`config.mk`:
```
export PLATFORM = asap7
export DESIGN_NAME = alu_seq_unit_flat
export DESIGN_NICKNAME = d
export VERILOG_FILES = /design/src/rtl/alu_seq_unit_if.sv /design/src/rtl/alu_seq_unit.sv /design/src/flat_wrapper.sv
export SDC_FILE = /design/constraint.sdc
export NUM_CORES = 1
export LEC_CHECK = 0
export BUFFER_PORTS_ARGS = -buffer_cell BUFx2_ASAP7_75t_R
export CORE_MARGIN = 1
export CORE_UTILIZATION = 52
export CORNER = BC
export DETAILED_ROUTE_END_ITERATION = 10
export GPL_TIMING_DRIVEN = 1
export HOLD_SLACK_MARGIN = 10.0
export PLACE_DENSITY_LB_ADDON = 0.08
export RECOVER_POWER = 25
export SLEW_MARGIN = 20
export SYNTH_ARGS = -nofsm -noshare
export SYNTH_HDL_FRONTEND = slang
export SYNTH_SLANG_ARGS = --single-unit
```
`constraint.sdc`:
```
# times in ps, capacitances in fF
create_clock -name CLK -period 700 [get_ports CLK]
set_input_delay 140 -clock CLK [delete_from_list [all_inputs] [get_ports CLK]]
set_output_delay 140 -clock CLK [all_outputs]
set_load 2 [all_outputs]
```
`src/rtl/alu_seq_unit_if.sv`:
```
// rtl/alu_seq_unit_if.sv - Start/Done request/result bundle for alu_seq_unit
interface alu_seq_unit_if #(
    parameter int WIDTH = 32
) ();
    logic             Start;
    logic [WIDTH-1:0] SrcA;
    logic [WIDTH-1:0] SrcB;
    logic [3:0]       ALUControl;
    logic             Busy;
    logic             Done;
    logic [WIDTH-1:0] ALUResult;
    logic [WIDTH-1:0] HiResult;
    logic             ZeroFlag;
    logic             Overflow;
    logic             IllegalOp;

    modport master (
        output Start, SrcA, SrcB, ALUControl,
        input  Busy, Done, ALUResult, HiResult, ZeroFlag, Overflow, IllegalOp
    );

    modport slave (
        input  Start, SrcA, SrcB, ALUControl,
        output Busy, Done, ALUResult, HiResult, ZeroFlag, Overflow, IllegalOp
    );
endinterface

```
`src/rtl/alu_seq_unit.sv`:
```
// rtl/alu_seq_unit.sv - registered ALU with Start/Done handshake; ALU_MULT_EN adds an iterative MULTU
module alu_seq_unit #(
    parameter int WIDTH = 32
) (
    input logic           CLK,
    input logic           ResetN,
    alu_seq_unit_if.slave bus
);
    localparam int SHW = $clog2(WIDTH);

    localparam logic [3:0] OP_AND  = 4'd0;
    localparam logic [3:0] OP_OR   = 4'd1;
    localparam logic [3:0] OP_ADD  = 4'd2;
    localparam logic [3:0] OP_SUB  = 4'd3;
    localparam logic [3:0] OP_XOR  = 4'd4;
    localparam logic [3:0] OP_NOR  = 4'd5;
    localparam logic [3:0] OP_SLT  = 4'd6;
    localparam logic [3:0] OP_SLTU = 4'd7;
    localparam logic [3:0] OP_SLL  = 4'd8;
    localparam logic [3:0] OP_SRL  = 4'd9;
    localparam logic [3:0] OP_SRA  = 4'd10;

    logic             done_q, done_d;
    logic [WIDTH-1:0] alu_result_q, alu_result_d;
    logic [WIDTH-1:0] hi_result_q, hi_result_d;
    logic             zero_q, zero_d;
    logic             ovf_q, ovf_d;
    logic             illegal_q, illegal_d;

    logic [WIDTH-1:0] sum, diff, op_result;
    logic [SHW-1:0]   shamt;
    logic             op_ovf, op_illegal, take_single;

    assign sum   = bus.SrcA + bus.SrcB;
    assign diff  = bus.SrcA - bus.SrcB;
    assign shamt = bus.SrcB[SHW-1:0];

`ifdef ALU_MULT_EN
    localparam logic [3:0] OP_MULTU = 4'd11;

    typedef enum logic {S_IDLE, S_MUL} state_t;
    state_t               state_q, state_d;
    logic [2*WIDTH-1:0]   prod_q, prod_d, step_prod;
    logic [WIDTH-1:0]     mcand_q, mcand_d;
    logic [SHW:0]         cnt_q, cnt_d;
    logic [WIDTH:0]       step_hi;

    // prod_q = {partial high word, remaining multiplier bits}; one shift-add per cycle
    assign step_hi     = {1'b0, prod_q[2*WIDTH-1:WIDTH]} + (prod_q[0] ? {1'b0, mcand_q} : '0);
    assign step_prod   = {step_hi, prod_q[WIDTH-1:1]};
    assign take_single = (state_q == S_IDLE) && bus.Start && (bus.ALUControl != OP_MULTU);
    assign bus.Busy    = (state_q == S_MUL);
`else
    assign take_single = bus.Start;
    assign bus.Busy    = 1'b0;
`endif

    always_comb begin
        op_result  = '0;
        op_ovf     = 1'b0;
        op_illegal = 1'b0;
        case (bus.ALUControl)
            OP_AND:  op_result = bus.SrcA & bus.SrcB;
            OP_OR:   op_result = bus.SrcA | bus.SrcB;
            OP_ADD: begin
                op_result = sum;
                op_ovf    = (bus.SrcA[WIDTH-1] == bus.SrcB[WIDTH-1]) && (sum[WIDTH-1] != bus.SrcA[WIDTH-1]);
            end
            OP_SUB: begin
                op_result = diff;
                op_ovf    = (bus.SrcA[WIDTH-1] != bus.SrcB[WIDTH-1]) && (diff[WIDTH-1] != bus.SrcA[WIDTH-1]);
            end
            OP_XOR:  op_result = bus.SrcA ^ bus.SrcB;
            OP_NOR:  op_result = ~(bus.SrcA | bus.SrcB);
            OP_SLT:  op_result = {{(WIDTH-1){1'b0}}, $signed(bus.SrcA) < $signed(bus.SrcB)};
            OP_SLTU: op_result = {{(WIDTH-1){1'b0}}, bus.SrcA < bus.SrcB};
            OP_SLL:  op_result = bus.SrcA << shamt;
            OP_SRL:  op_result = bus.SrcA >> shamt;
            OP_SRA:  op_result = $signed(bus.SrcA) >>> shamt;
`ifdef ALU_MULT_EN
            OP_MULTU: op_result = '0;
`endif
            default: op_illegal = 1'b1;
        endcase
    end

    always_comb begin
        done_d       = 1'b0;
        alu_result_d = alu_result_q;
        hi_result_d  = hi_result_q;
        zero_d       = zero_q;
        ovf_d        = ovf_q;
        illegal_d    = illegal_q;
        if (take_single) begin
            done_d       = 1'b1;
            alu_result_d = op_result;
            hi_result_d  = '0;
            zero_d       = (op_result == '0);
            ovf_d        = op_ovf;
            illegal_d    = op_illegal;
        end
`ifdef ALU_MULT_EN
        state_d = state_q;
        prod_d  = prod_q;
        mcand_d = mcand_q;
        cnt_d   = cnt_q;
        case (state_q)
            S_IDLE: begin
                if (bus.Start && (bus.ALUControl == OP_MULTU)) begin
                    state_d = S_MUL;
                    prod_d  = {{WIDTH{1'b0}}, bus.SrcB};
                    mcand_d = bus.SrcA;
                    cnt_d   = (SHW+1)'(WIDTH);
                end
            end
            S_MUL: begin
                prod_d = step_prod;
                cnt_d  = cnt_q - (SHW+1)'(1);
                if (cnt_q == (SHW+1)'(1)) begin
                    state_d      = S_IDLE;
                    done_d       = 1'b1;
                    alu_result_d = step_prod[WIDTH-1:0];
                    hi_result_d  = step_prod[2*WIDTH-1:WIDTH];
                    zero_d       = (step_prod[WIDTH-1:0] == '0);
                    ovf_d        = 1'b0;
                    illegal_d    = 1'b0;
                end
            end
            default: state_d = S_IDLE;
        endcase
`endif
    end

    always_ff @(posedge CLK) begin
        if (!ResetN) begin
            done_q       <= 1'b0;
            alu_result_q <= '0;
            hi_result_q  <= '0;
            zero_q       <= 1'b0;
            ovf_q        <= 1'b0;
            illegal_q    <= 1'b0;
`ifdef ALU_MULT_EN
            state_q      <= S_IDLE;
            prod_q       <= '0;
            mcand_q      <= '0;
            cnt_q        <= '0;
`endif
        end else begin
            done_q       <= done_d;
            alu_result_q <= alu_result_d;
            hi_result_q  <= hi_result_d;
            zero_q       <= zero_d;
            ovf_q        <= ovf_d;
            illegal_q    <= illegal_d;
`ifdef ALU_MULT_EN
            state_q      <= state_d;
            prod_q       <= prod_d;
            mcand_q      <= mcand_d;
            cnt_q        <= cnt_d;
`endif
        end
    end

    assign bus.Done      = done_q;
    assign bus.ALUResult = alu_result_q;
    assign bus.HiResult  = hi_result_q;
    assign bus.ZeroFlag  = zero_q;
    assign bus.Overflow  = ovf_q;
    assign bus.IllegalOp = illegal_q;
endmodule

```
`src/flat_wrapper.sv`:
```
// flat-port wrapper written by rule: the top's interface ports become plain ports
module alu_seq_unit_flat 
#(
    parameter int WIDTH = 32
)
  (CLK, ResetN, bus_Start, bus_SrcA, bus_SrcB, bus_ALUControl, bus_Busy, bus_Done, bus_ALUResult, bus_HiResult, bus_ZeroFlag, bus_Overflow, bus_IllegalOp);
  alu_seq_unit_if #(.WIDTH(WIDTH)) bus_i ();
  input logic CLK;
  input logic ResetN;
  input wire logic [$bits(bus_i.Start)-1:0] bus_Start;
  input wire logic [$bits(bus_i.SrcA)-1:0] bus_SrcA;
  input wire logic [$bits(bus_i.SrcB)-1:0] bus_SrcB;
  input wire logic [$bits(bus_i.ALUControl)-1:0] bus_ALUControl;
  output wire logic [$bits(bus_i.Busy)-1:0] bus_Busy;
  output wire logic [$bits(bus_i.Done)-1:0] bus_Done;
  output wire logic [$bits(bus_i.ALUResult)-1:0] bus_ALUResult;
  output wire logic [$bits(bus_i.HiResult)-1:0] bus_HiResult;
  output wire logic [$bits(bus_i.ZeroFlag)-1:0] bus_ZeroFlag;
  output wire logic [$bits(bus_i.Overflow)-1:0] bus_Overflow;
  output wire logic [$bits(bus_i.IllegalOp)-1:0] bus_IllegalOp;
  assign bus_i.Start = bus_Start;
  assign bus_i.SrcA = bus_SrcA;
  assign bus_i.SrcB = bus_SrcB;
  assign bus_i.ALUControl = bus_ALUControl;
  assign bus_Busy = bus_i.Busy;
  assign bus_Done = bus_i.Done;
  assign bus_ALUResult = bus_i.ALUResult;
  assign bus_HiResult = bus_i.HiResult;
  assign bus_ZeroFlag = bus_i.ZeroFlag;
  assign bus_Overflow = bus_i.Overflow;
  assign bus_IllegalOp = bus_i.IllegalOp;
  alu_seq_unit #(.WIDTH(WIDTH)) u_core (.CLK(CLK), .ResetN(ResetN), .bus(bus_i));
endmodule
```
`asap7_excerpts/config.mk`:
```
# Some lines of asap7/config.mk
# The design's config.mk overrides what is set with ?=.
export DONT_USE_CELLS          = *x1p*_ASAP7* *xp*_ASAP7*
export DONT_USE_CELLS          += SDF* ICG*
export IO_PLACER_H             ?= M4
export IO_PLACER_V             ?= M5
export MIN_ROUTING_LAYER       ?= M2
export MIN_CLK_ROUTING_LAYER   ?= M4
export MAX_ROUTING_LAYER       ?= M7
```
`asap7_excerpts/tech.lef`:
```
# Some lines of asap7/lef/asap7_tech_1x_201209.lef
LAYER M1
  TYPE ROUTING ;
  DIRECTION VERTICAL ;
  PITCH 0.036 ;
  WIDTH 0.018 ;
END M1
LAYER M2
  TYPE ROUTING ;
  DIRECTION HORIZONTAL ;
  WIDTH 0.018 ;
  PITCH 0.045 0.036 ;
END M2
LAYER M3
  TYPE ROUTING ;
  DIRECTION VERTICAL ;
  PITCH 0.036 ;
  WIDTH 0.018 ;
END M3
LAYER M4
  TYPE ROUTING ;
  DIRECTION HORIZONTAL ;
  PITCH 0.048 ;
  WIDTH 0.024 ;
END M4
LAYER M5
  TYPE ROUTING ;
  DIRECTION VERTICAL ;
  PITCH 0.048 ;
  WIDTH 0.024 ;
END M5
LAYER M6
  TYPE ROUTING ;
  DIRECTION HORIZONTAL ;
  PITCH 0.064 ;
  WIDTH 0.032 ;
END M6
LAYER M7
  TYPE ROUTING ;
  DIRECTION VERTICAL ;
  PITCH 0.064 ;
  WIDTH 0.032 ;
  TYPE ROUTING ;
  DIRECTION VERTICAL ;
END M7
# Some lines of asap7/lef/asap7sc7p5t_28_R_1x_220121a.lef
SITE asap7sc7p5t
  CLASS CORE ;
  SIZE 0.054 BY 0.270 ;
END asap7sc7p5t
```
`asap7_excerpts/setRC.tcl`:
```
# Some lines of asap7/setRC.tcl
# Resistance in kohm and capacitance in fF, per um of wire. Final timing uses extracted values instead.
set_layer_rc -layer M2 -resistance 4.62311E-02 -capacitance 1.84542E-01
set_layer_rc -layer M3 -resistance 3.63251E-02 -capacitance 1.53955E-01
set_layer_rc -layer M4 -resistance 2.03083E-02 -capacitance 1.89434E-01
set_layer_rc -layer M5 -resistance 1.93005E-02 -capacitance 1.71593E-01
set_layer_rc -layer M6 -resistance 1.18619E-02 -capacitance 1.76146E-01
set_layer_rc -layer M7 -resistance 1.25311E-02 -capacitance 1.47030E-01
set_wire_rc -signal -resistance 3.23151E-02 -capacitance 1.73323E-01
set_wire_rc -clock -resistance 5.13971E-02 -capacitance 1.44549E-01
```
`asap7_excerpts/cells.lib`:
```
/* Excerpt of the cell library that the flow read, with its values unchanged. Cells: for some kinds
   of gate, the type with the most instances after synthesis of run 1. Some cells of the worst setup
   path after layout of run 1 are included. Some of that path's arcs have their delay table, with
   only the index points near the path's slews and loads. Where several tables fit an arc's edges,
   the slowest sets its delay; tables that set no delay on this path are left out. Units and nominal
   conditions, the same in each file, are given once. Other cells, attributes and tables are
   omitted. */
/* asap7/lib/NLDM/asap7sc7p5t_AO_RVT_FF_nldm_211120.lib.gz */
library (asap7sc7p5t_AO_RVT_FF_nldm_211120) {
  delay_model : table_lookup;
  capacitive_load_unit (1,ff);
  leakage_power_unit : "1pW";
  time_unit : "1ps";
  voltage_unit : "1V";
  nom_temperature : 0;
  nom_voltage : 0.77;
  operating_conditions (PVT_0P77V_0C) {
    process : 1;
    temperature : 0;
    voltage : 0.77;
  }
  lu_table_template (delay_template_7x7_x1) {
    variable_1 : input_net_transition;
    variable_2 : total_output_net_capacitance;
  }
  cell (AO21x1_ASAP7_75t_R) {
    area : 0.08748;
    leakage_power () {
      value : 82.0151;
    }
    pin (Y) {
      direction : output;
      function : "(A1 * A2) + (B)";
    }
    pin (A1) {
      direction : input;
      capacitance : 0.620008;
      rise_capacitance : 0.620008;
      fall_capacitance : 0.611597;
    }
    pin (A2) {
      direction : input;
      capacitance : 0.634173;
      rise_capacitance : 0.634173;
      fall_capacitance : 0.634001;
    }
    pin (B) {
      direction : input;
      capacitance : 0.634463;
      rise_capacitance : 0.626818;
      fall_capacitance : 0.634463;
    }
  }
  cell (AO221x1_ASAP7_75t_R) {
    area : 0.1458;
    pin (Y) {
      direction : output;
      function : "(A1 * A2) + (B1 * B2) + (C)";
      timing () {
        related_pin : "B2";
        timing_sense : positive_unate;
        timing_type : combinational;
        when : "(A1 * !A2 * B1 * !C)";
        cell_rise (delay_template_7x7_x1) {
          index_1 ("10, 20");
          index_2 ("0.72, 1.44");
          values ( \
            "17.6585, 20.2573", \
            "19.414, 21.9975" \
          );
        }
      }
    }
    pin (A1) {
      direction : input;
      capacitance : 0.524398;
      rise_capacitance : 0.51688;
      fall_capacitance : 0.524398;
    }
    pin (A2) {
      direction : input;
      capacitance : 0.490212;
      rise_capacitance : 0.487368;
      fall_capacitance : 0.490212;
    }
    pin (B1) {
      direction : input;
      capacitance : 0.570435;
      rise_capacitance : 0.570421;
      fall_capacitance : 0.570435;
    }
    pin (B2) {
      direction : input;
      capacitance : 0.537586;
      rise_capacitance : 0.537586;
      fall_capacitance : 0.532511;
    }
    pin (C) {
      direction : input;
      capacitance : 0.534412;
      rise_capacitance : 0.526688;
      fall_capacitance : 0.534412;
    }
  }
}
/* asap7/lib/NLDM/asap7sc7p5t_INVBUF_RVT_FF_nldm_220122.lib.gz */
library (asap7sc7p5t_INVBUF_RVT_FF_nldm_211120) {
  lu_table_template (delay_template_7x7_x1) {
    variable_1 : input_net_transition;
    variable_2 : total_output_net_capacitance;
  }
  cell (BUFx2_ASAP7_75t_R) {
    area : 0.0729;
    leakage_power () {
      value : 86.9786;
    }
    pin (Y) {
      direction : output;
      function : "A";
      timing () {
        related_pin : "A";
        timing_sense : positive_unate;
        timing_type : combinational;
        cell_fall (delay_template_7x7_x1) {
          index_1 ("5, 10");
          index_2 ("11.52, 23.04, 46.08");
          values ( \
            "26.363, 39.8217, 66.6058", \
            "27.9712, 41.4448, 68.2199" \
          );
        }
      }
    }
    pin (A) {
      direction : input;
      capacitance : 0.577042;
      rise_capacitance : 0.577042;
      fall_capacitance : 0.576706;
    }
  }
  cell (INVx1_ASAP7_75t_R) {
    area : 0.04374;
    leakage_power () {
      value : 32.6162;
    }
    pin (Y) {
      direction : output;
      function : "!A";
      timing () {
        related_pin : "A";
        timing_sense : negative_unate;
        timing_type : combinational;
        cell_rise (delay_template_7x7_x1) {
          index_1 ("40, 80, 160");
          index_2 ("0.72, 1.44, 2.88, 5.76");
          values ( \
            "11.5826, 15.3862, 21.4407, 30.6086", \
            "15.5679, 20.7902, 28.861, 41.2033", \
            "21.3729, 28.3053, 39.0587, 55.8996" \
          );
        }
      }
    }
    pin (A) {
      direction : input;
      capacitance : 0.683716;
      rise_capacitance : 0.683678;
      fall_capacitance : 0.683716;
    }
  }
}
/* asap7/lib/NLDM/asap7sc7p5t_OA_RVT_FF_nldm_211120.lib.gz */
library (asap7sc7p5t_OA_RVT_FF_nldm_211120) {
  lu_table_template (delay_template_7x7_x1) {
    variable_1 : input_net_transition;
    variable_2 : total_output_net_capacitance;
  }
  cell (OA211x2_ASAP7_75t_R) {
    area : 0.11664;
    leakage_power () {
      value : 109.87;
    }
    pin (Y) {
      direction : output;
      function : "(A1 * B * C) + (A2 * B * C)";
    }
    pin (A1) {
      direction : input;
      capacitance : 0.541166;
      rise_capacitance : 0.536639;
      fall_capacitance : 0.541166;
    }
    pin (A2) {
      direction : input;
      capacitance : 0.570419;
      rise_capacitance : 0.570067;
      fall_capacitance : 0.570419;
    }
    pin (B) {
      direction : input;
      capacitance : 0.437017;
      rise_capacitance : 0.437017;
      fall_capacitance : 0.430291;
    }
    pin (C) {
      direction : input;
      capacitance : 0.447261;
      rise_capacitance : 0.447261;
      fall_capacitance : 0.439142;
    }
  }
  cell (OA31x2_ASAP7_75t_R) {
    area : 0.2187;
    pin (Y) {
      direction : output;
      function : "(A1 * B1) + (A2 * B1) + (A3 * B1)";
      timing () {
        related_pin : "A3";
        timing_sense : positive_unate;
        timing_type : combinational;
        cell_rise (delay_template_7x7_x1) {
          index_1 ("10, 20");
          index_2 ("1.44, 2.88");
          values ( \
            "19.6394, 22.3431", \
            "22.4587, 25.1474" \
          );
        }
      }
    }
    pin (A1) {
      direction : input;
      capacitance : 0.976859;
      rise_capacitance : 0.958731;
      fall_capacitance : 0.976859;
    }
    pin (A2) {
      direction : input;
      capacitance : 0.981166;
      rise_capacitance : 0.965254;
      fall_capacitance : 0.981166;
    }
    pin (A3) {
      direction : input;
      capacitance : 1.15869;
      rise_capacitance : 1.15869;
      fall_capacitance : 1.1571;
    }
    pin (B1) {
      direction : input;
      capacitance : 0.556164;
      rise_capacitance : 0.556164;
      fall_capacitance : 0.54864;
    }
  }
}
/* asap7/lib/NLDM/asap7sc7p5t_SIMPLE_RVT_FF_nldm_211120.lib.gz */
library (asap7sc7p5t_SIMPLE_RVT_FF_nldm_250407) {
  lu_table_template (delay_template_7x7) {
    variable_1 : input_net_transition;
    variable_2 : total_output_net_capacitance;
  }
  cell (AND4x1_ASAP7_75t_R) {
    area : 0.10206;
    pin (Y) {
      direction : output;
      function : "(A * B * C * D)";
      timing () {
        related_pin : "B";
        timing_sense : positive_unate;
        timing_type : combinational;
        cell_rise (delay_template_7x7) {
          index_1 ("10, 20, 40");
          index_2 ("0.72, 1.44");
          values ( \
            "21.2481, 24.134", \
            "23.2168, 26.0965", \
            "26.3191, 29.2817" \
          );
        }
      }
    }
    pin (A) {
      direction : input;
      capacitance : 0.65759;
      rise_capacitance : 0.656388;
      fall_capacitance : 0.65759;
    }
    pin (B) {
      direction : input;
      capacitance : 0.613859;
      rise_capacitance : 0.613859;
      fall_capacitance : 0.603316;
    }
    pin (C) {
      direction : input;
      capacitance : 0.612111;
      rise_capacitance : 0.612111;
      fall_capacitance : 0.600632;
    }
    pin (D) {
      direction : input;
      capacitance : 0.630056;
      rise_capacitance : 0.630056;
      fall_capacitance : 0.617848;
    }
  }
  cell (FAx1_ASAP7_75t_R) {
    area : 0.20412;
    pin (CON) {
      direction : output;
      function : "(!A * !B) + (!A * !CI) + (!B * !CI)";
    }
    pin (SN) {
      direction : output;
      function : "(A * B * !CI) + (A * !B * CI) + (!A * B * CI) + (!A * !B * !CI)";
      timing () {
        related_pin : "CI";
        timing_sense : positive_unate;
        timing_type : combinational;
        when : "(!A * B)";
        cell_fall (delay_template_7x7) {
          index_1 ("5, 10, 20");
          index_2 ("0.72, 1.44, 2.88");
          values ( \
            "26.2513, 35.3848, 53.402", \
            "27.638, 36.8233, 54.9027", \
            "30.5261, 39.8049, 57.9584" \
          );
        }
      }
    }
    pin (A) {
      direction : input;
      capacitance : 2.04328;
      rise_capacitance : 2.04328;
      fall_capacitance : 2.0414;
    }
    pin (B) {
      direction : input;
      capacitance : 2.24198;
      rise_capacitance : 2.23871;
      fall_capacitance : 2.24198;
    }
    pin (CI) {
      direction : input;
      capacitance : 1.65129;
      rise_capacitance : 1.64904;
      fall_capacitance : 1.65129;
    }
  }
  cell (NAND2x1_ASAP7_75t_R) {
    area : 0.08748;
    cell_leakage_power : 73.0228;
    leakage_power () {
      value : 73.0228;
    }
    pin (Y) {
      direction : output;
      function : "(!A) + (!B)";
      timing () {
        related_pin : "A";
        timing_sense : negative_unate;
        timing_type : combinational;
        cell_fall (delay_template_7x7) {
          index_1 ("10, 20");
          index_2 ("2.88, 5.76");
          values ( \
            "11.166, 17.006", \
            "12.9468, 19.0134" \
          );
        }
      }
    }
    pin (A) {
      direction : input;
      capacitance : 1.07898;
      rise_capacitance : 1.07898;
      fall_capacitance : 1.04531;
    }
    pin (B) {
      direction : input;
      capacitance : 1.08055;
      rise_capacitance : 1.07894;
      fall_capacitance : 1.08055;
    }
  }
}
```
# Use of the excerpt's cells after synthesis of run 1
[synth_cells_by_type]
columns = ["cell", "n", "total_area_um2"]
rows = [
  ["OA211x2", 191, 22.278],
  ["BUFx2", 167, 12.174],
  ["AO21x1", 138, 12.072],
  ["INVx1", 132, 5.774],
  ["NAND2x1", 131, 11.460],
  ["AO221x1", 32, 4.666],
  ["AND4x1", 24, 2.449],
  ["OA31x2", 12, 2.624],
  ["FAx1", 3, 0.612],
  ["types not in the excerpt (39)", 952, 117.500],
  ["total", 1782, 191.610],
]

# Worst setup path after layout of run 1, arc by arc
# Extracted parasitics: loads include the wires, and delays are computed at the effective capacitance, not at the whole load.
[layout_launch]
kind = "input-to-reg"
port_arrival_ps = 140.0
[layout_arcs]
columns = ["cell", "arc", "edge_in_out", "wire_delay_in_ps", "input_transition_ps", "fanout", "output_load_fF", "cell_delay_ps"]
rows = [
  ["BUFx2", "A->Y", "fall->fall", 0.0, 0.1, 25, 23.16, 27.9],
  ["INVx1", "A->Y", "fall->rise", 16.1, 83.5, 3, 2.57, 27.5],
  ["OA31x2", "A2->Y", "rise->rise", 0.1, 34.3, 2, 2.50, 29.2],
  ["OA31x2", "A3->Y", "rise->rise", 0.2, 13.3, 3, 2.77, 22.9],
  ["OA211x2", "A1->Y", "rise->rise", 0.4, 13.9, 7, 6.57, 29.9],
  ["AO211x2", "A1->Y", "rise->rise", 1.5, 26.8, 7, 7.78, 35.8],
  ["AO211x2", "A1->Y", "rise->rise", 2.5, 30.6, 2, 1.65, 28.0],
  ["AO221x1", "B2->Y", "rise->rise", 0.1, 10.4, 1, 1.28, 19.7],
  ["NAND2x1", "A->Y", "rise->fall", 0.1, 13.3, 2, 3.27, 12.4],
  ["FAx1", "CI->SN", "fall->fall", 0.4, 18.3, 1, 1.19, 36.0],
  ["NAND2x1", "A->Y", "fall->rise", 0.1, 29.3, 1, 1.30, 16.4],
  ["AND4x1", "B->Y", "rise->rise", 0.2, 32.6, 1, 0.57, 24.5],
  ["OA211x2", "C->Y", "rise->rise", 0.0, 9.6, 1, 1.77, 21.5],
  ["AND4x1", "A->Y", "rise->rise", 0.3, 11.5, 2, 1.81, 24.6],
  ["OA211x2", "C->Y", "rise->rise", 0.2, 17.1, 1, 0.70, 20.4],
  ["AND5x1", "E->Y", "rise->rise", 0.1, 8.9, 1, 0.69, 29.7],
  ["AO21x2", "A2->Y", "rise->rise", 0.1, 12.0, 1, 0.71, 15.8],
]
[layout_path_end]
t_arrival_ps = 584.7
required_ps = 734.4
setup_slack_ps = 149.8

==> results of run 1 <==
[placed cells by master, fill, tap and decap left out, types with 12 or more instances in the layout]
master | synthesis | final
OA211x2 | 191 | 191
AO21x1 | 138 | 138
INVx1 | 132 | 132
NAND2x1 | 131 | 131
OA21x2 | 118 | 118
BUFx2 | 167 | 108
AND2x2 | 107 | 107
OR3x1 | 90 | 90
AND3x1 | 61 | 61
MAJx2 | 61 | 61
NOR2x1 | 46 | 46
XNOR2x2 | 45 | 45
OAI21x1 | 44 | 44
DFFHQNx1 | 36 | 36
OR2x2 | 35 | 35
XOR2x2 | 34 | 34
AO22x1 | 34 | 34
AOI211x1 | 33 | 33
TIELOx1 | 1 | 33
AO221x1 | 32 | 32
AO32x1 | 27 | 27
OR4x1 | 26 | 26
AND4x1 | 24 | 24
AOI21x1 | 23 | 23
AOI221x1 | 22 | 22
BUFx3 | 20 | 15
OA31x2 | 12 | 12
AO31x2 | 12 | 12
[worst paths after layout]
path	from	end	slack, ps	cells after the start
worst max register to register	u_core.bus.ZeroFlag	u_core.bus.ZeroFlag	619	3
worst min-delay path	u_core.bus.ALUResult[1]	u_core.bus.ALUResult[1]	42	1
worst max-delay path	bus_SrcB[0]	u_core.bus.ZeroFlag	150	17
worst min register to register	u_core.bus.ALUResult[1]	u_core.bus.ALUResult[1]	42	1
[power by group]
part	internal [mW]	total, mW	switching [mW]
registers	0.0851	0.0874	0.00227
logic	0.200	0.449	0.249
clock network	0.0413	0.0680	0.0267
[critical path, cell delays in order]
cell and delay (ps):
BUFx2 28, INVx1 27, OA31x2 29, OA31x2 23, OA211x2 30, AO211x2 36, AO211x2 28, AO221x1 20
NAND2x1 12, FAx1 36, NAND2x1 16, AND4x1 25, OA211x2 21, AND4x1 25, OA211x2 20, AND5x1 30
AO21x2 16
[cell families (layout without fill, tap and decap cells)]
logic type / Yosys count / count (layout) / share of synthesized area
compound gates: 727 / 727 / 0.465
simple gates: 547 / 547 / 0.261
buf+inv: 327 / 265 / 0.108
xor+xnor: 80 / 80 / 0.0670
fa+ha+maj: 64 / 64 / 0.0450
flops: 36 / 36 / 0.0548
other cells: 1 / 33 / 0.000228
[cell type report]
type / count / area, um2 / area share
well taps: 140 / 4.08 / 0.0212
clock buffers: 8 / 1.14 / 0.00590
flip-flops and latches: 36 / 10.5 / 0.0545
multi-input cells: 1418 / 160 / 0.832
inverters: 134 / 5.89 / 0.0306
tie cells: 33 / 1.44 / 0.00749
repair buffers: 123 / 9.26 / 0.0480
[stage by stage]
step	instances	hold WS, ps	utilization
2_1_floorplan	1814	40.2	-
5_1_grt	1892	43.3	0.533
6_report	1892	42.0	0.533
3_3_place_gp	1884	42.0	0.530
3_5_place_dp	1884	41.7	0.530
4_1_cts	1892	42.4	0.534
[routing by layer]
layer	wire length (um)	track usage
M3	3120	0.333
M6	7	0
M5	160	0.0284
M4	929	0.0482
M7	0	0
M2	2270	0.388
[registers in the layout, indices dropped and copies added, names as in the netlist]
name	cells
u_core.bus.Done	1
u_core.bus.ALUResult	32
u_core.bus.Overflow	1
u_core.bus.IllegalOp	1
u_core.bus.ZeroFlag	1
==> results.cfg, run 1 <==
[final_layout]
diodes = 0
drive_above_1_share = 0.442
final_nets = 1825
fin_area_um2 = 193
synthToLayoutAreaGrowth_pct = 0.594
fillCellCount = 2161

[sta]
slew_headroom = 0.338
skew_ps = 0
layout_setup_ws_ps = 150
min_period_ps = 550
max_slew.worst_pin.slew_ps = 212
finalSetupTns_ps = 0
slew_violations = 0
period_share = 0.786
rsz0062_at_grt = no
finalSetupViolCount = 0
hold_violations = 0
max_freq_ghz = 1.82

[synth]
yosys_most_used_dff = DFFHQNx1
synthCells = 1782
yosysWarnings = 1
synth_area_leader_cell = OA211x2
syn_area_per_cell_um2 = 0.108
seq_area_frac_synth = 0.0548
synthDistinctLibCells = 48
synth.area.top_cells = OA211x2, BUFx2, AO21x1, OA21x2, NAND2x1
yosysMostFrequentCell = OA211x2
ys_top_cells_by_count = OA211x2, BUFx2, AO21x1
synth_seq_cells = 36
synth_top_area_frac = 0.116
synth-async-reset-ratio = 0
syn_area_um2 = 192

[global_routing]
grt_max_degree = 109
grt-ovfl-total = 0
grt_use_total = 0.165
grt_pass1_wl_um = 9280
grt_pass1_vias = 15500

[power]
ir_drop_mv = 1.58
leakage_nw = 125
power_uw = 605
powerDensity_nw_per_um2 = 3140

[setup_path]
path_class = in2reg
start_kind = input pin
worstPathMaxFanout = 25
worstPathArrival_ps = 585
crit_required_ps = 734
end_kind = register

[die]
fp.coreArea_um2 = 361
die_w_um = 21.2
initial_core_util = 0.530
row_count = 70
dieArea_um2 = 449
io_pins = 140
die_y_um = 21.2

[clock_network]
postCtsResizedCells = 0
ctsHtreeMaxLevel = 2
cts_sinks = 36
cts_tree = done
cts_root_buf = BUFx4
clock_path_buffers = 2
cts_buffers = 5
clk_pin_slew_ps = 17
ctsHoldBuffers = 0
clk_latency_ps = 41
postCtsSetupRepairBufs = 0

[route]
vias_per_cell = 9.83
drtAntennaViolNets = 0
drcViolationCount = 0
drt-wirelength-per-cell_um = 3.43
drt_iter0_drc = 520
firstDrtPassIters = 4
vias = 18600
routed_wl_um = 6490

[place]
portBuffers = 106
dp_slack_ps = 111
placed_area_um2 = 192
gp_congestion = 0.669
hpwl_um = 5200

[job]
drv_cap = 0

[min_path]
hold_path.class = reg2reg

[outcome]
status = finished, final reports clean
No activity file was read; power rests on OpenSTA's default activity.
==> inputs of run 2 (changes only) <==
--- a/config.mk
+++ b/config.mk
@@ -5,6 +5,7 @@
 export SDC_FILE = /design/constraint.sdc
 export NUM_CORES = 1
 export LEC_CHECK = 0
+export ABC_AREA = 1
 export BUFFER_PORTS_ARGS = -buffer_cell BUFx2_ASAP7_75t_R
 export CORE_MARGIN = 1
 export CORE_UTILIZATION = 52
==> constraint.sdc (replaced) <==
# times in ps, capacitances in fF
create_clock -name CLK -period 448 [get_ports CLK]
set_input_delay 89.6 -clock CLK [delete_from_list [all_inputs] [get_ports CLK]]
set_output_delay 89.6 -clock CLK [all_outputs]
set_load 2 [all_outputs]
==> run 2 against run 1 <==
Compared with the run above:
- critical path depth unchanged
- non-clock buffer count is 93 higher
- sequential cell count unchanged
- largest cell class unchanged
- final cell count rose by 36%
- design area rose by 25%
- combinational power up 86%
- register-to-register slack worse by 260 ps
- wire length grew 16%
- sequential share of layout area fell by 1.1 points
==> results.cfg, run 2 <==
[outcome]
status = finished, final reports clean

[synth]
synth.area.top_cells = OAI21x1, AOI21x1, NAND2x1, NOR2x1, AO21x1
yosysMostFrequentCell = NAND2x1
synthDistinctLibCells = 40
syn_area_um2 = 229
synth-async-reset-ratio = 0
seq_area_frac_synth = 0.0458
synth_area_leader_cell = OAI21x1
ys_top_cells_by_count = NAND2x1, OAI21x1, AOI21x1
synthSimpleGateAreaFrac = 0.368
synth_xor_area_frac = 0.0350
synth_comb_area_leader = compound AO/OA/AOI/OAI gates
synthCells = 2313
synth_compound_area_frac = 0.428
yosys_most_used_dff = DFFHQNx1
synth-adder-area-share = 0.00439
syn_area_per_cell_um2 = 0.0990
yosysWarnings = 1
synth_top_area_frac = 0.164
synth_seq_cells = 36

[sta]
timing.hold.ws_ps = 41.9
finalSetupTns_ps = 0
max_slew.worst_pin.slew_ps = 259
skew_ps = 0
period_share = 0.906
finalSetupViolCount = 0
slew_violations = 0
min_period_ps = 406
hold_violations = 0
slew_headroom = 0.190
max_freq_ghz = 2.46
layout_setup_ws_ps = 41.9
rsz0062_at_grt = no

[place]
gp_congestion = 0.668
dp_slack_ps = 8.31
hpwl_um = 6540
placed_area_um2 = 240
place_inst = 2563
portBuffers = 106

[setup_path]
worstPathMaxFanout = 62
rr_startpoint = u_core.bus.ALUResult[18]
ff2ff_setup_slack_ps = 363
end_kind = register
worstPathArrival_ps = 442
crit_required_ps = 484
path_class = in2reg
reg2regPathDepth = 3
start_kind = input pin
rr_endpoint = u_core.bus.ALUResult[18]

[final_layout]
synthToLayoutAreaGrowth_pct = 5.22
fillCellCount = 2684
drive_above_1_share = 0.203
fin_util = 0.553
largest_register_ffs = 32
seqCellArea_um2 = 10.5
fin_area_um2 = 241
mostFrequentLayoutCells = NAND2x1, OAI21x1, AOI21x1
final_nets = 2490
mostFrequentLayoutCell = NAND2x1
multi_input_area_um2 = 191
diodes = 0
final_cells = 2571

[route]
top_layer_used = M5
wirelength_m2_um = 2510
drt_iter0_drc = 348
m3WireLength_um = 3710
drtAntennaViolNets = 0
firstDrtPassIters = 4
vias_per_cell = 8.04
vias = 20700
drt-wirelength-per-cell_um = 2.92
routed-wl-m4_um = 1070
routed_wl_um = 7500
drcViolationCount = 0

[power]
leakage_nw = 148
power_mw = 1.08
powerDensity_nw_per_um2 = 4490
ir_drop_mv = 1.98

[clock_network]
cts_tree = done
ctsHtreeMaxLevel = 2
clk_pin_slew_ps = 16
clk_latency_ps = 41
cts_buffers = 5
cts_root_buf = BUFx4
ctsHoldBuffers = 0
cts_sinks = 36
postCtsResizedCells = 0
clock_path_buffers = 2
postCtsSetupRepairBufs = 0

[job]
drv_cap = 0

[min_path]
hold_start = u_core.bus.Overflow
whs_path_depth = 1
hold_path.class = reg2reg
whs_endpoint = u_core.bus.Overflow

[global_routing]
grt-ovfl-total = 0
grt_use_total = 0.167
grt_pass1_vias = 18300
grt_pass1_wl_um = 10800
grt_max_degree = 64

[die]
die_w_um = 23.0
initial_core_util = 0.526
fp.coreArea_um2 = 436
dieArea_um2 = 528
row_count = 77
io_pins = 140
die_y_um = 23.0
[run 2: cells by family (layout without fill, tap and decap cells)]
family,Yosys count,in the layout
AO/OA/AOI/OAI,870,870
XOR/XNOR,50,50
adder cells (fa/ha/maj),6,6
buffers and inverters,459,531
flip-flops,36,36
other,1,33
AND/OR/NAND/NOR,891,891
[run 2: per-layer routing]
metal  vias up  GRT usage
M7           -          0
M6           0          0
M5           0     0.0272
M4         166     0.0498
M3        1524      0.352
M2       11300      0.378
M1        7691          -
[run 2: power breakdown]
part | switching (mW) | internal [mW]
combinational | 0.546 | 0.290
clock | 0.0442 | 0.0646
sequential | 0.00508 | 0.132
[run 2: critical path, stage by stage]
cell	delay [ps]
BUFx2	15
BUFx6f	23
INVx2	64
NOR2x1	24
AOI21x1	27
NAND2x1	16
AOI21x1	20
NOR2x2	14
AND2x2	18
OAI21x1	9
NOR2x1	15
NAND2x1	16
NOR2x1	10
NAND3x1	16
NOR2x1	13
NAND3x1	12
AOI21x1	8
[run 2: cell type report]
class | count | area share
Clock buffer | 8 | 0.00472
Inverter | 307 | 0.0572
Multi-Input combinational cell | 1817 | 0.794
Sequential cell | 36 | 0.0436
Tie cell | 33 | 0.00599
Timing Repair Buffer | 216 | 0.0756
Tap cell | 154 | 0.0186
[run 2: worst max path at each step]
stage                  from                  end  slack (ps)  cells past startpoint
4_1_cts        bus_SrcB[10]  u_core.bus.ZeroFlag          52                     24
2_1_floorplan  bus_SrcA[12]  u_core.bus.ZeroFlag          30                     22
3_5_place_dp   bus_SrcA[11]  u_core.bus.ZeroFlag           8                     22
5_1_grt         bus_SrcB[3]  u_core.bus.ZeroFlag          30                     17
3_3_place_gp    bus_SrcB[3]  u_core.bus.ZeroFlag          10                     17
6_report        bus_SrcB[3]  u_core.bus.ZeroFlag          42                     17
==> inputs of run 3 (changes only) <==
==> constraint.sdc (replaced) <==
# times in ps, capacitances in fF
create_clock -name CLK -period 448 [get_ports CLK]
set_input_delay 67.2 -clock CLK [delete_from_list [all_inputs] [get_ports CLK]]
set_output_delay 67.2 -clock CLK [all_outputs]
set_load 2 [all_outputs]
==> run 3 against run 2 <==
Compared with the run above:
- clock-buffer cell count decreased by 1
- critical path type unchanged
- via count decreased by 0.52%
- design area decreased by 1.6%
- sequential power about the same
- worst hold slack improved by 0.23 ps
- final cell count decreased by 1.6%
- non-clock buffer count decreased by 42
- worst setup slack improved by 20 ps
- highest routed layer unchanged
==> results.cfg, run 3 (same netlist as run 2, synthesis figures left out) <==
[outcome]
status = finished, final reports clean

[clock_network]
cts_buffers = 5
cts_root_buf = BUFx4
clk_latency_ps = 43
ctsHoldBuffers = 0
cts_sinks = 36
ctsHtreeMaxLevel = 2
clk_pin_slew_ps = 18
clock_path_buffers = 2
cts_tree = done
postCtsSetupRepairBufs = 0
postCtsResizedCells = 0

[power]
leakage_nw = 145
powerDensity_nw_per_um2 = 4430
ir_drop_mv = 2.44

[final_layout]
final_nets = 2448
diodes = 0
largest_register_ffs = 32
drive_above_1_share = 0.189
fin_area_um2 = 237
mostFrequentLayoutCells = NAND2x1, OAI21x1, AOI21x1
synthToLayoutAreaGrowth_pct = 3.52
mostFrequentLayoutCell = NAND2x1

[global_routing]
grt_pass1_vias = 18100
grt_pass1_wl_um = 10800
grt_max_degree = 79
grt-ovfl-total = 0
grt_use_total = 0.166

[setup_path]
rr_startpoint = u_core.bus.ALUResult[17]
end_kind = register
ff2ff_setup_slack_ps = 364
reg2regPathDepth = 3
crit_required_ps = 478
worstPathArrival_ps = 415
worstPathMaxFanout = 6
start_kind = input pin
rr_endpoint = u_core.bus.ALUResult[17]
path_class = in2reg

[die]
die_w_um = 23.0
die_y_um = 23.0
fp.coreArea_um2 = 436
initial_core_util = 0.526
dieArea_um2 = 528
io_pins = 140
row_count = 77

[route]
drtAntennaViolNets = 0
vias_per_cell = 8.13
vias = 20600
drt-wirelength-per-cell_um = 2.95
routed_wl_um = 7460
drt_iter0_drc = 334
firstDrtPassIters = 4
drcViolationCount = 0

[place]
gp_congestion = 0.650
hpwl_um = 6470
placed_area_um2 = 236
portBuffers = 106

[min_path]
hold_start = ResetN
hold_path.class = in2reg
whs_path_depth = 2
whs_endpoint = u_core.bus.Done

[sta]
max_freq_ghz = 2.59
rsz0062_at_grt = no
slew_violations = 0
slew_headroom = 0.203
timing.hold.ws_ps = 42.1
period_share = 0.861
hold_violations = 0
max_slew.worst_pin.slew_ps = 255
finalSetupTns_ps = 0
skew_ps = 0
finalSetupViolCount = 0
min_period_ps = 386

[job]
drv_cap = 0
[run 3: cell count changes in the layout (fill, tap and decap cells not counted), sizes merged]
cell,before,now
BUF,224,181
INV,307,308
[run 3: final cells by class]
| cell class | count | area, um2 |
|---|---|---|
| clock buffer | 7 | 0.860 |
| clock inverter | 1 | 0.117 |
| fill | 2675 | 198 |
| inverter | 307 | 13.8 |
| multi-input combinational | 1817 | 191 |
| sequential | 36 | 10.5 |
| tap | 154 | 4.49 |
| tie | 33 | 1.44 |
| timing repair buffer | 174 | 14.5 |
[run 3: how the worst max path moves through the flow]
stage                             from  cells past startpoint                  end  slack, ps
after detailed placement  bus_SrcA[10]                     22  u_core.bus.ZeroFlag         19
after global routing      bus_SrcA[10]                     22  u_core.bus.ZeroFlag         50
final                      bus_SrcA[7]                     22  u_core.bus.ZeroFlag         62
after CTS                 bus_SrcA[10]                     22  u_core.bus.ZeroFlag         67
after global placement    bus_SrcA[10]                     22  u_core.bus.ZeroFlag         20
after floorplan           bus_SrcA[12]                     22  u_core.bus.ZeroFlag         52
[run 3: stage by stage]
| step | setup WS [ps] | util | std cells | power [mW] |
|---|---|---|---|---|
| after floorplan | 52.1 | - | 2345 | 0.822 |
| after global placement | 20.0 | 0.542 | 2521 | 0.942 |
| after detailed placement | 19.0 | 0.542 | 2521 | 0.945 |
| after CTS | 67.2 | 0.544 | 2529 | 1.04 |
| after global routing | 50.0 | 0.544 | 2529 | 1.08 |
| final | 62.3 | 0.544 | 2529 | 1.05 |
[run 3: where the power goes]
group / internal, mW / switching [mW] / leakage, nW
Clock: 0.0493 / 0.0484 / 0.794
Combinational: 0.274 / 0.542 / 138
Sequential: 0.132 / 0.00491 / 5.80
[run 3: worst max-delay path, stage by stage]
cell and delay, ps:
BUFx2 19, XNOR2x2 32, NAND2x1 16, OAI21x1 23, AOI21x1 16, INVx1 16, OAI21x1 9, NAND2x1 19
AOI221x1 26, FAx1 30, NOR2x1 16, AOI22x1 13, NAND2x1 9, NOR3x1 9, NAND2x1 8, NOR2x1 11
OAI21x1 13, NOR3x1 13, NAND3x1 10, NOR2x1 11, NAND3x1 8, AOI21x1 9
[run 3: layer usage]
metal,wire (um),global-route usage
M2,2550,0.380
M3,3720,0.350
M4,999,0.0462
M5,196,0.0235
M6,0,0
M7,0,0
